<file path="config.mk">
export PLATFORM = asap7
export DESIGN_NAME = relay_step_sequencer
export DESIGN_NICKNAME = d
export VERILOG_FILES = /design/src/rtl/relay_step_sequencer.sv
export SDC_FILE = /design/constraint.sdc
export NUM_CORES = 1
export LEC_CHECK = 0
export ABC_AREA = 1
export BUFFER_PORTS_ARGS = -buffer_cell BUFx2_ASAP7_75t_R
export CAP_MARGIN = 10
export CELL_PAD_IN_SITES_DETAIL_PLACEMENT = 1
export CELL_PAD_IN_SITES_GLOBAL_PLACEMENT = 1
export CORE_AREA = 0.5 0.5 11.1 7.1
export CORNER = BC
export DETAILED_ROUTE_END_ITERATION = 8
export DIE_AREA = 0 0 11.6 7.6
export GPL_ROUTABILITY_DRIVEN = 0
export PLACE_DENSITY_LB_ADDON = 0.25
export SETUP_SLACK_MARGIN = 20.0
export SLEW_MARGIN = 15
export SYNTH_ARGS = -nofsm -noshare
export SYNTH_HDL_FRONTEND = slang
export SYNTH_SLANG_ARGS = --single-unit
</file>
<file path="constraint.sdc">
# times in ps, capacitances in fF
create_clock -name clk -period 295 [get_ports clk]
set_input_delay 29.5 -clock clk [delete_from_list [all_inputs] [get_ports clk]]
set_output_delay 29.5 -clock clk [all_outputs]
set_load 5 [all_outputs]
</file>
<file path="src/rtl/relay_step_sequencer.sv">
// relay_step_sequencer: timed lead-switch sweep with break-before-make relay drive.
//
// Walks step_idx from 0 to NUM_STEPS-1. For each step the relays are held at 0
// for BREAK_CYCLES. The pattern is then fetched from the external table
// (step_pattern, addressed by step_idx) and applied for SETTLE_CYCLES. An
// acquisition window of DWELL_CYCLES follows.
//
// Ports:
//   clk          system clock
//   rst_n        asynchronous active-low reset
//   start        single-cycle pulse, starts a sweep when idle
//   stop         level, aborts a running sweep on the next edge
//   continuous   1 = wrap after the last step, 0 = single sweep (sampled on start)
//   step_idx     current step, addresses the external pattern table
//   step_pattern combinational pattern lookup for step_idx
//   relays       registered relay drive
//   acq_window   high while the pattern is settled and acquisition is allowed
//   step_strobe  one-cycle pulse on the first cycle of each acq_window
//   busy         high in every state except IDLE
//   done         one-cycle pulse when a single sweep or a stop completes
//
// Optional feature macro: SKIP_UNCHANGED_BREAK_EN
//   When defined, a step whose pattern equals the pattern already on the relays
//   skips BREAK and MAKE. The relays stay put and acq_window drops for one cycle.
module relay_step_sequencer #(
  parameter int NUM_STEPS     = 14,
  parameter int STEP_W        = 4,
  parameter int RELAY_W       = 8,
  parameter int BREAK_CYCLES  = 16,
  parameter int SETTLE_CYCLES = 64,
  parameter int DWELL_CYCLES  = 256,
  parameter int TIMER_W       = 16
) (
  input  logic               clk,
  input  logic               rst_n,
  input  logic               start,
  input  logic               stop,
  input  logic               continuous,
  output logic [STEP_W-1:0]  step_idx,
  input  logic [RELAY_W-1:0] step_pattern,
  output logic [RELAY_W-1:0] relays,
  output logic               acq_window,
  output logic               step_strobe,
  output logic               busy,
  output logic               done
);
  typedef enum logic [1:0] {IDLE, BREAK, MAKE, DWELL} state_t;
  localparam logic [STEP_W-1:0]  LAST     = STEP_W'(NUM_STEPS - 1);
  localparam logic [TIMER_W-1:0] T_BREAK  = TIMER_W'(BREAK_CYCLES - 1);
  localparam logic [TIMER_W-1:0] T_SETTLE = TIMER_W'(SETTLE_CYCLES - 1);
  localparam logic [TIMER_W-1:0] T_DWELL  = TIMER_W'(DWELL_CYCLES - 1);
  state_t             state;
  logic [TIMER_W-1:0] timer;
  logic               mode_r;
  logic               expired;
  logic [STEP_W-1:0]  next_idx;
`ifdef SKIP_UNCHANGED_BREAK_EN
  // The table only shows the pattern for the registered step_idx. The previous
  // pattern is kept for the first BREAK cycle, and the new step's pattern is
  // compared against it in that cycle.
  logic               chk;
`endif
  assign expired  = timer == '0;
  assign next_idx = (step_idx == LAST) ? '0 : step_idx + 1'b1;
  always_ff @(posedge clk or negedge rst_n)
    if (!rst_n) begin
      state       <= IDLE;
      timer       <= '0;
      mode_r      <= 1'b0;
      step_idx    <= '0;
      relays      <= '0;
      acq_window  <= 1'b0;
      step_strobe <= 1'b0;
      busy        <= 1'b0;
      done        <= 1'b0;
`ifdef SKIP_UNCHANGED_BREAK_EN
      chk         <= 1'b0;
`endif
    end else begin
      step_strobe <= 1'b0;
      done        <= 1'b0;
      timer       <= expired ? timer : timer - 1'b1;
      if (stop && state != IDLE) begin
        state      <= IDLE;
        timer      <= '0;
        step_idx   <= '0;
        relays     <= '0;
        acq_window <= 1'b0;
        busy       <= 1'b0;
        done       <= 1'b1;
`ifdef SKIP_UNCHANGED_BREAK_EN
        chk        <= 1'b0;
`endif
      end else begin
        case (state)
          IDLE:
            if (start && !stop) begin
              mode_r   <= continuous;
              step_idx <= '0;
              timer    <= T_BREAK;
              busy     <= 1'b1;
              state    <= BREAK;
            end
          BREAK:
`ifdef SKIP_UNCHANGED_BREAK_EN
            if (chk) begin
              chk <= 1'b0;
              if (step_pattern == relays) begin
                timer       <= T_DWELL;
                acq_window  <= 1'b1;
                step_strobe <= 1'b1;
                state       <= DWELL;
              end else begin
                relays <= '0;
                timer  <= T_BREAK;
              end
            end else
`endif
            if (expired) begin
              relays <= step_pattern;
              timer  <= T_SETTLE;
              state  <= MAKE;
            end
          MAKE:
            if (expired) begin
              timer       <= T_DWELL;
              acq_window  <= 1'b1;
              step_strobe <= 1'b1;
              state       <= DWELL;
            end
          DWELL:
            if (expired) begin
              acq_window <= 1'b0;
              if (step_idx == LAST && !mode_r) begin
                relays <= '0;
                busy   <= 1'b0;
                done   <= 1'b1;
                state  <= IDLE;
              end else begin
                step_idx <= next_idx;
                timer    <= T_BREAK;
                state    <= BREAK;
`ifdef SKIP_UNCHANGED_BREAK_EN
                chk      <= 1'b1;
`else
                relays   <= '0;
`endif
              end
            end
          default: state <= IDLE;
        endcase
      end
    end
endmodule

</file>
==> summary.md, run 1 <==
| Metric | Value |
|---|---|
| Outcome | `finished, final reports clean` |
| Ys Warns | `1` |
| Clock tree from TritonCTS | `built` |
| Maximum Capacitance Violations | `0` |
| Maximum number of pins on one net before global-route repair | `36` |
| Final routed wirelength across all metal layers | `633 um` |
| Share of cells above drive strength 1 | `22.3%` |
| DPL Wire Length | `513 um` |
| Leading post-synthesis cells by cell area | `DFFASRHQNx1, OAI21x1, NAND2x1` |
| Number of rows created at floorplan | `24` |
| Max Slew Vio Count | `0` |
| Drt via density | `6.23` |
| IO Pins | `29` |
| Count of port buffers added during placement | `28` |
| Total power of the final layout | `984 uW` |
| Maximum net fanout on the critical path | `8` |
| Area used by multi-input combinational logic | `16.8 um^2` |
| Main synth FF type | `DFFASRHQNx1` |
| Max Root-Sink Buffers | `2` |
| Cell depth of the worst flop-to-flop path | `6` |
| Net total in the final layout | `331` |
| Setup ws final | `69.3 ps` |
| Number of buffers inserted during clock tree synthesis | `5` |
| Worst skew pair latency | `38 ps` |
| Drt drc | `0` |
| Final hold violation count | `0` |
| Syn_area_per_cell | `0.134 um^2` |
| Type of the setup path with the least slack | `reg2reg` |
| Post-placement cell area | `37.5 um^2` |
| Min-delay src | `step_pattern[6]` |
| Cell leakage power | `0.0180 uW` |
| Async set-reset flop share out of synthesis | `100%` |
| Buffers inserted during post-CTS setup optimization | `0` |
| Die outline width | `11.6 um` |
| Die Y-Extent | `7.60 um` |
| Clock transition at the register clock pins on the worst setup and hold paths after CTS | `25 ps` |
| Setup slack after placement | `78.4 ps` |
| Sequential-to-total area share from yosys stat | `40.7%` |
| Clock root cell | `BUFx2` |
| Area Growth Syn to Fin | `18.8%` |
| Gate count of the mapped netlist | `243` |
| Global-route wire length before repair | `1060 um` |
| Starting utilization of the core area | `47.8%` |
| Hold path depth | `3` |
| Worst hold path class | `in2reg` |
| Number of vias in the routed layout | `2285` |
| Setup Total Neg Slack | `0 ps` |
| Area share of the largest cell type after synthesis | `40.7%` |
| Count of TritonRoute iterations in the first routing pass | `2` |
| Final critical-path share of the clock period | `76.5%` |
| Cell type with the highest aggregate area in the netlist | `DFFASRHQNx1` |
| Final-report setup violation count | `0` |
| WL per Instance | `1.72 um` |
| Overall die area | `88.2 um^2` |
| Power per unit of standard cell area | `25400 nW/um^2` |
| Synthesis-stage register bit count | `35` |
| RSZ-0062 raised after global routing | `false` |
| Count of antenna diodes in the layout | `0` |
| Vias in the first global route | `2156` |
| Final std cell area, no fill | `38.8 um^2` |
| Fmax achieved | `4430 MHz` |
| Total number of H-tree levels | `2` |
| Post-cts hold buffer count | `7` |
| Worst ir drop on vdd | `0.00894 V` |
| Pin slew with the least headroom to its limit | `117 ps` |
| Worst Path Arrival | `249 ps` |
| Post-CTS sizing | `0` |
| Headroom to the max-slew limit | `63.3%` |
| Core box area | `68.2 um^2` |
| Worst reg2reg path startpoint | `timer[0]` |
| Data required time at the worst endpoint | `318 ps` |
| Overall global routing resource usage | `9.65%` |
| Register area | `13.3 um^2` |
| Setup crit start | `timer[0]` |
| DRC marker count from the first detailed-route iteration | `30` |
| Sinks on Clock Net | `35` |
| Category of the worst setup path launch point | `flip-flop` |
| Residual overflow from global routing | `0` |
| Crit path time final | `226 ps` |
| Setup skew after layout | `4.33 ps` |
| Post-Synthesis Cell Area | `32.6 um^2` |
| Post-synthesis cell type count | `26` |
| Filler instances | `509` |
| Share of the core filled with cells in the final layout | `56.8%` |
| Residual antenna-violating net count after detailed routing | `0` |
| Crit end category | `flip-flop` |
-- worst max-delay path, stage by stage (launching register included) --
cell and delay (ps):
DFFASRHQNx1 62, NAND2x2 17, NOR2x2 22, NAND2x2 23, NOR2x2 18, AO21x1 44
OAI22x1 15
-- power by group --
part	total, uW	internal (uW)	switching, uW
sequential	266	205	61.6
clock	117	57.5	59.7
combinational	601	189	412
total	984	451	534
-- synthesized netlist by cell type (all sizes together), types with 3 or more instances --
cell type	number
NAND3	4
AOI21	19
OAI22	8
DFFASRHQN	35
INV	54
NAND2	41
AND2	4
AO21	8
NOR2	19
OAI21	32
OA21	3
AND3	5
-- metrics by stage --
step                      cells  hold WS [ps]
after floorplan             277          12.6
after global placement      352          37.4
after detailed placement    352          37.7
after CTS                   367          1.58
after global routing        367         0.488
final                       367          2.61
-- logic make-up after synthesis --
kind of cell	count (synthesis)	synth area share, %
simple gates	77	24.1
compound gates	72	25.8
buf+inv	55	7.77
flops	35	40.7
xor+xnor	3	1.47
other cells	1	0.134
-- layout make-up --
class                           count  share of cell area, %
Clock buffer                        8                   2.03
Inverter                           54                   6.32
Multi-Input combinational cell    152                   43.3
Sequential cell                    35                   34.2
Tap cell                           48                   3.61
Tie cell                           35                   3.95
Timing Repair Buffer               35                   6.58
-- layout by cell type, fill, tap and decap left out --
cell type and count:
AND2x2 4, AOI21x1 19, XOR2x2 2, AO22x1 1
AND3x1 5, NAND3x1 4, DFFASRHQNx1 35, NAND2x1 31
BUFx2 41, INVx4 1, OA21x2 3, INVx2 3
NOR2x1 16, XNOR2x2 1, OR3x1 1, NOR2x2 3
NAND2x2 10, BUFx8 2, INVx1 50, TIEHIx1 35
AO21x1 8, OAI21x1 32, NOR3x1 1, OAI22x1 8
AOI211x1 1, OR4x1 1, OR2x2 1
-- routing by layer --
metal / wire length [um] / global-route usage, % / part of all wire, % / vias up
M1: - / - / - / 882
M2: 299 / 25.8 / 47 / 1286
M3: 277 / 16.6 / 44 / 95
M4: 41 / 2.91 / 6.5 / 22
M5: 14 / 2.23 / 2.2 / 0
M6: 0 / 0 / 0 / 0
M7: 0 / 0 / 0 / -
-- sequential cells by signal, summed over array words and instances, names as in the netlist --
name	count
step_idx	4
timer	16
mode_r	1
busy	1
relays	8
done	1
step_strobe	1
acq_window	1
state	2
-- final timing paths --
| kind | to | slack (ps) |
|---|---|---|
| worst max-delay path | relays[6] | 69 |
| worst min-delay path | relays[6] | 3 |
| worst max register to register | relays[6] | 69 |
| worst min register to register | relays[0] | 38 |
| max in group asynchronous | state[1] | 260 |
| min in group asynchronous | timer[8] | 7 |
Note: power is estimated with default switching activity, not from simulation.
==> run 2, diff against run 1 <==
--- a/config.mk
+++ b/config.mk
@@ -10,10 +10,10 @@
 export CAP_MARGIN = 10
 export CELL_PAD_IN_SITES_DETAIL_PLACEMENT = 1
 export CELL_PAD_IN_SITES_GLOBAL_PLACEMENT = 1
-export CORE_AREA = 0.5 0.5 11.1 7.1
+export CORE_AREA = 0.5 0.5 12 7.7
 export CORNER = BC
 export DETAILED_ROUTE_END_ITERATION = 8
-export DIE_AREA = 0 0 11.6 7.6
+export DIE_AREA = 0 0 12.5 8.2
 export GPL_ROUTABILITY_DRIVEN = 0
 export PLACE_DENSITY_LB_ADDON = 0.25
 export SETUP_SLACK_MARGIN = 20.0
==> constraint.sdc (replaced) <==
# times in ps, capacitances in fF
create_clock -name clk -period 190 [get_ports clk]
set_input_delay 19 -clock clk [delete_from_list [all_inputs] [get_ports clk]]
set_output_delay 19 -clock clk [all_outputs]
set_load 5 [all_outputs]
==> summary.md, run 2 (synthesis results as in run 1) <==
| Metric | Value |
|---|---|
| Hold path depth | `4` |
| Worst hold path class | `in2reg` |
| Residual antenna-violating net count after detailed routing | `0` |
| Clock transition at the register clock pins on the worst setup and hold paths after CTS | `17 ps` |
| Overall global routing resource usage | `9.31%` |
| Worst ir drop on vdd | `0.00912 V` |
| Drt via density | `5.95` |
| Cell leakage power | `0.0259 uW` |
| Maximum number of pins on one net before global-route repair | `36` |
| Max Slew Vio Count | `0` |
| Hold_ws | `1.86 ps` |
| Count of TritonRoute iterations in the first routing pass | `3` |
| Register area | `13.3 um^2` |
| Starting utilization of the core area | `40.6%` |
| Net total in the final layout | `386` |
| Drt drc | `0` |
| Count of port buffers added during placement | `28` |
| Final routed wirelength across all metal layers | `725 um` |
| WL per Instance | `1.71 um` |
| Setup ws final | `6.47 ps` |
| Setup crit start | `timer[1]` |
| Type of the setup path with the least slack | `reg2reg` |
| Maximum net fanout on the critical path | `6` |
| Number of buffers inserted during clock tree synthesis | `5` |
| Max Root-Sink Buffers | `2` |
| Fmax achieved | `5450 MHz` |
| Worst hold endpoint | `relays[5]` |
| Final critical-path share of the clock period | `96.6%` |
| Final-report setup violation count | `0` |
| Global-route wire length before repair | `1170 um` |
| DRC marker count from the first detailed-route iteration | `30` |
| Die outline width | `12.5 um` |
| Area Growth Syn to Fin | `39.5%` |
| Clock root cell | `BUFx4` |
| Biggest regs | `timer x16, relays x8, step_idx x4` |
| Critical register-to-register path endpoint | `timer[6]` |
| Data required time at the worst endpoint | `218 ps` |
| RSZ-0062 raised after global routing | `true` |
| Largest register by flop count | `timer` |
| Number of rows created at floorplan | `26` |
| Filler instances | `600` |
| Worst reg2reg path startpoint | `timer[1]` |
| Total number of H-tree levels | `2` |
| Crit path time final | `184 ps` |
| Area used by multi-input combinational logic | `17.9 um^2` |
| Residual overflow from global routing | `0` |
| Register-to-register setup slack | `6 ps` |
| Power per unit of standard cell area | `43100 nW/um^2` |
| Number of vias in the routed layout | `2527` |
| Headroom to the max-slew limit | `63.4%` |
| Pin slew with the least headroom to its limit | `117 ps` |
| Overall die area | `103 um^2` |
| Vias in the first global route | `2439` |
| Outcome | `finished, final reports clean` |
| Sinks on Clock Net | `35` |
| Core box area | `80.4 um^2` |
| Share of the core filled with cells in the final layout | `56.6%` |
| Final hold violation count | `0` |
| DPL Wire Length | `534 um` |
| Min-delay src | `step_pattern[5]` |
| Die Y-Extent | `8.20 um` |
| IO Pins | `29` |
| Worst Path Arrival | `211 ps` |
| Commonest non-fill, non-tap cell in the layout | `INVx1` |
| Setup slack after placement | `0.787 ps` |
| Setup skew after layout | `2.86 ps` |
| Clock tree from TritonCTS | `built` |
| Share of cells above drive strength 1 | `38.6%` |
| Leading cell types in the layout, fill and taps excluded | `INVx1, BUFx2, DFFASRHQNx1, TIEHIx1, BUFx3` |
| Category of the worst setup path launch point | `flip-flop` |
| Worst skew pair latency | `42 ps` |
| Cell depth of the worst flop-to-flop path | `7` |
| Number of flip-flops in the largest register | `16` |
| Count of antenna diodes in the layout | `0` |
| Crit end category | `flip-flop` |
| Maximum Capacitance Violations | `0` |
-- run 2: cell types whose count changed in the layout (fill, tap and decap cells not counted), sizes merged --
| cell | delta |
|---|---|
| BUF | +54 |
-- run 2: report_power, final --
group / leakage (uW) / total [uW] / internal (uW) / switching (uW)
Combinational: 0.0215 / 1350 / 561 / 787
Sequential: 0.00366 / 394 / 319 / 75.7
Clock: 0.000761 / 218 / 122 / 95.7
Total: 0.0259 / 1960 / 1000 / 958
-- run 2: how the worst max path moves through the flow --
stage / to / slack (ps)
global route: timer[6] / 2
finish: timer[6] / 6
floorplan: timer[7] / -7
CTS: busy / 8
global placement: step_idx[1] / 4
detailed placement: step_idx[2] / 0.8
-- run 2: layout make-up --
class / instances / area share, %
multi-input cells: 152 / 39.3
flip-flops and latches: 35 / 29.2
clock buffers: 7 / 2.02
inverters: 54 / 5.58
tie cells: 35 / 3.36
well taps: 52 / 3.33
repair buffers: 90 / 17.2
-- run 2: worst max-delay path, stage by stage, from the launching register on --
cell         delay, ps
DFFASRHQNx1         50
NAND2x2             17
NOR2x2              19
NAND2x2             24
BUFx3               19
OAI21x1              9
XOR2x2              21
OAI21x1              8
-- run 2: metrics by stage --
step                total power [uW]  cell area (um^2)  cells  setup TNS, ps
floorplan                       1250              34.3    277          -51.3
global placement                1520              40.1    383              0
detailed placement              1520              40.1    383              0
CTS                             1890              44.6    420              0
global route                    2030              45.5    425              0
finish                          1960              45.5    425              0
-- run 2: layer usage --
layer	vias to the layer above	track usage (%)	wire (um)
M3	107	17.0	343
M4	19	2.78	53
M2	1411	24.2	315
M1	990	-	-
M5	0	1.48	13
M7	-	0	0
M6	0	0	0
-- run 2: repair_timing --
item,in CTS,in global routing
hold endpoints to repair,14,0
setup buffers,13,5
pin swaps,26,19
hold buffers,17,0
gates resized for setup,23,8
setup endpoints to repair,32,34
==> run 3, diff against run 2 <==
--- a/config.mk
+++ b/config.mk
@@ -10,12 +10,12 @@
 export CAP_MARGIN = 10
 export CELL_PAD_IN_SITES_DETAIL_PLACEMENT = 1
 export CELL_PAD_IN_SITES_GLOBAL_PLACEMENT = 1
-export CORE_AREA = 0.5 0.5 12 7.7
+export CORE_AREA = 0.5 0.5 15.4 9.7
 export CORNER = BC
 export DETAILED_ROUTE_END_ITERATION = 8
-export DIE_AREA = 0 0 12.5 8.2
+export DIE_AREA = 0 0 15.9 10.2
 export GPL_ROUTABILITY_DRIVEN = 0
-export PLACE_DENSITY_LB_ADDON = 0.25
+export PLACE_DENSITY_LB_ADDON = 0.15
 export SETUP_SLACK_MARGIN = 20.0
 export SLEW_MARGIN = 15
 export SYNTH_ARGS = -nofsm -noshare
==> summary.md, run 3 (synthesis results as in run 1) <==
| Metric | Value |
|---|---|
| Non-Filler Instances | `447` |
| RSZ-0062 raised after global routing | `true` |
| Die outline width | `15.9 um` |
| Net total in the final layout | `393` |
| Cell leakage power | `0.0255 uW` |
| Area Growth Syn to Fin | `41.5%` |
| Final critical-path share of the clock period | `94.7%` |
| Count of port buffers added during placement | `28` |
| Number of vias in the routed layout | `2548` |
| Number of rows created at floorplan | `33` |
| Critical Path Max Stage Delay | `51 ps` |
| Category of the worst setup path launch point | `flip-flop` |
| Maximum net fanout on the critical path | `8` |
| Post-placement cell area | `40.7 um^2` |
| Failing checks | `negative hold slack` |
| M4 routed WL | `43 um` |
| Final hold violation count | `1` |
| Largest register by flop count | `timer` |
| WL per Instance | `1.69 um` |
| Data required time at the worst endpoint | `219 ps` |
| Maximum number of pins on one net before global-route repair | `36` |
| Crit end category | `flip-flop` |
| DRC marker count from the first detailed-route iteration | `48` |
| Fmax achieved | `5560 MHz` |
| Outcome | `complete, but fails checks` |
| Share of cells above drive strength 1 | `40.7%` |
| Count of antenna diodes in the layout | `0` |
| Clock tree from TritonCTS | `built` |
| Hold_ws | `-0.176 ps` |
| Sinks on Clock Net | `35` |
| Clock root cell | `BUFx4` |
| Number of buffers inserted during clock tree synthesis | `5` |
| Die Y-Extent | `10.2 um` |
| Drt drc | `0` |
| Placed cells | `399` |
| Max Slew Vio Count | `0` |
| Total number of H-tree levels | `2` |
| Starting utilization of the core area | `24.7%` |
| Overall global routing resource usage | `6.23%` |
| Filler instances | `803` |
| Setup skew after layout | `3.10 ps` |
| Pin slew with the least headroom to its limit | `140 ps` |
| Overall die area | `162 um^2` |
| Number of flip-flops in the largest register | `16` |
| Residual antenna-violating net count after detailed routing | `0` |
| Commonest non-fill, non-tap cell in the layout | `BUFx2` |
| Final-report setup violation count | `0` |
| Worst skew pair latency | `43 ps` |
| Headroom to the max-slew limit | `56.2%` |
| Drt via density | `5.70` |
| Worst Path Arrival | `209 ps` |
| Leading cell types in the layout, fill and taps excluded | `BUFx2, INVx1, BUFx3, DFFASRHQNx1, TIEHIx1` |
| Max stage delay cell, worst path | `DFFASRHQNx1` |
| Critical Path, Cell by Cell | `NAND2x2 > NOR2x2 > NAND2x2 > NOR2x2 > AO21x1 > BUFx6f > OAI22x1` |
| Global-route wire length before repair | `1220 um` |
| Vias in the first global route | `2430` |
| DPL Wire Length | `576 um` |
| Wl on M2 | `394 um` |
| Worst ir drop on vdd | `0.0101 V` |
| Core box area | `132 um^2` |
| Biggest regs | `timer x16, relays x8, step_idx x4` |
| Residual overflow from global routing | `0` |
| Max Root-Sink Buffers | `2` |
| Type of the setup path with the least slack | `reg2reg` |
| IO Pins | `29` |
| Count of TritonRoute iterations in the first routing pass | `2` |
| Power per unit of standard cell area | `41700 nW/um^2` |
| Final std cell area, no fill | `46.2 um^2` |
| Clock transition at the register clock pins on the worst setup and hold paths after CTS | `19 ps` |
| Final routed wirelength across all metal layers | `754 um` |
| Crit path time final | `180 ps` |
| Maximum Capacitance Violations | `0` |
| M3 wirelength from detailed routing | `308 um` |
| Worst hold path class | `in2async` |
==> run 3: path summary, 6_finish.rpt <==
| check | from | end | slack, ps | cells after the start |
|---|---|---|---|---|
| setup / recovery | timer[0] | relays[3] | 10 | 7 |
| hold / removal | rst_n | timer[1] | -0.2 | 2 |
| setup reg to reg | timer[0] | relays[3] | 10 | 7 |
| hold reg to reg | relays[6] | relays[6] | 37 | 1 |
| max in group asynchronous | rst_n | state[1] | 153 | 2 |
| min in group clk | step_pattern[1] | relays[1] | 10 | 5 |
==> run 3: per-stage QoR <==
stage / utilization (%) / TNS (ps) / setup slack (ps) / hold slack (ps) / power (uW)
after floorplan: - / -51.3 / -7.22 / 2.10 / 1250
after global placement: 30.8 / 0 / 2.87 / 32.8 / 1570
after detailed placement: 30.8 / 0 / 3.36 / 32.7 / 1560
after CTS: 34.4 / 0 / 11.3 / 0.389 / 1920
after global routing: 34.9 / 0 / 0.839 / 5.47 / 2010
final: 34.9 / 0 / 10.2 / -0.176 / 1920
==> run 3: timing repair <==
action                                  CTS  global route
setup buffers                            15             6
gates resized for setup                  28             2
hold endpoints to repair                 17             1
pin swaps                                31            10
endpoints found under the setup margin   33            34
hold buffers                             18             1
==> run 3: per-layer routing <==
layer	track usage [%]	vias up	share of wire, %
M2	17.4	1449	52
M5	0.907	0	0.93
M3	10.2	79	41
M4	2.04	16	5.7
M7	0	-	0
M1	-	1004	-
M6	0	0	0
==> run 3: where the power goes <==
part           total, uW  internal [uW]  switching [uW]
registers            396            318            78.1
clock network        180           72.0             108
logic               1350            559             790
==> run 3: critical path, delay by kind of cell, from the launching register on <==
kind,cells,cell delay (ps)
AO/OA/AOI/OAI,2,29
buffers and inverters,1,17
flip-flops,1,51
AND/OR/NAND/NOR,4,65
==> run 3: area by class of cell <==
class                   instances  area (um^2)  share of cell area, %
well taps                      66         1.92                   4.17
inverters                      54         2.55                   5.53
clock inverters                 3        0.233                  0.505
clock buffers                   5        0.510                   1.11
multi-input cells             152         18.0                   38.9
flip-flops and latches         35         13.3                   28.7
repair buffers                 97         8.18                   17.7
tie cells                      35         1.53                   3.32
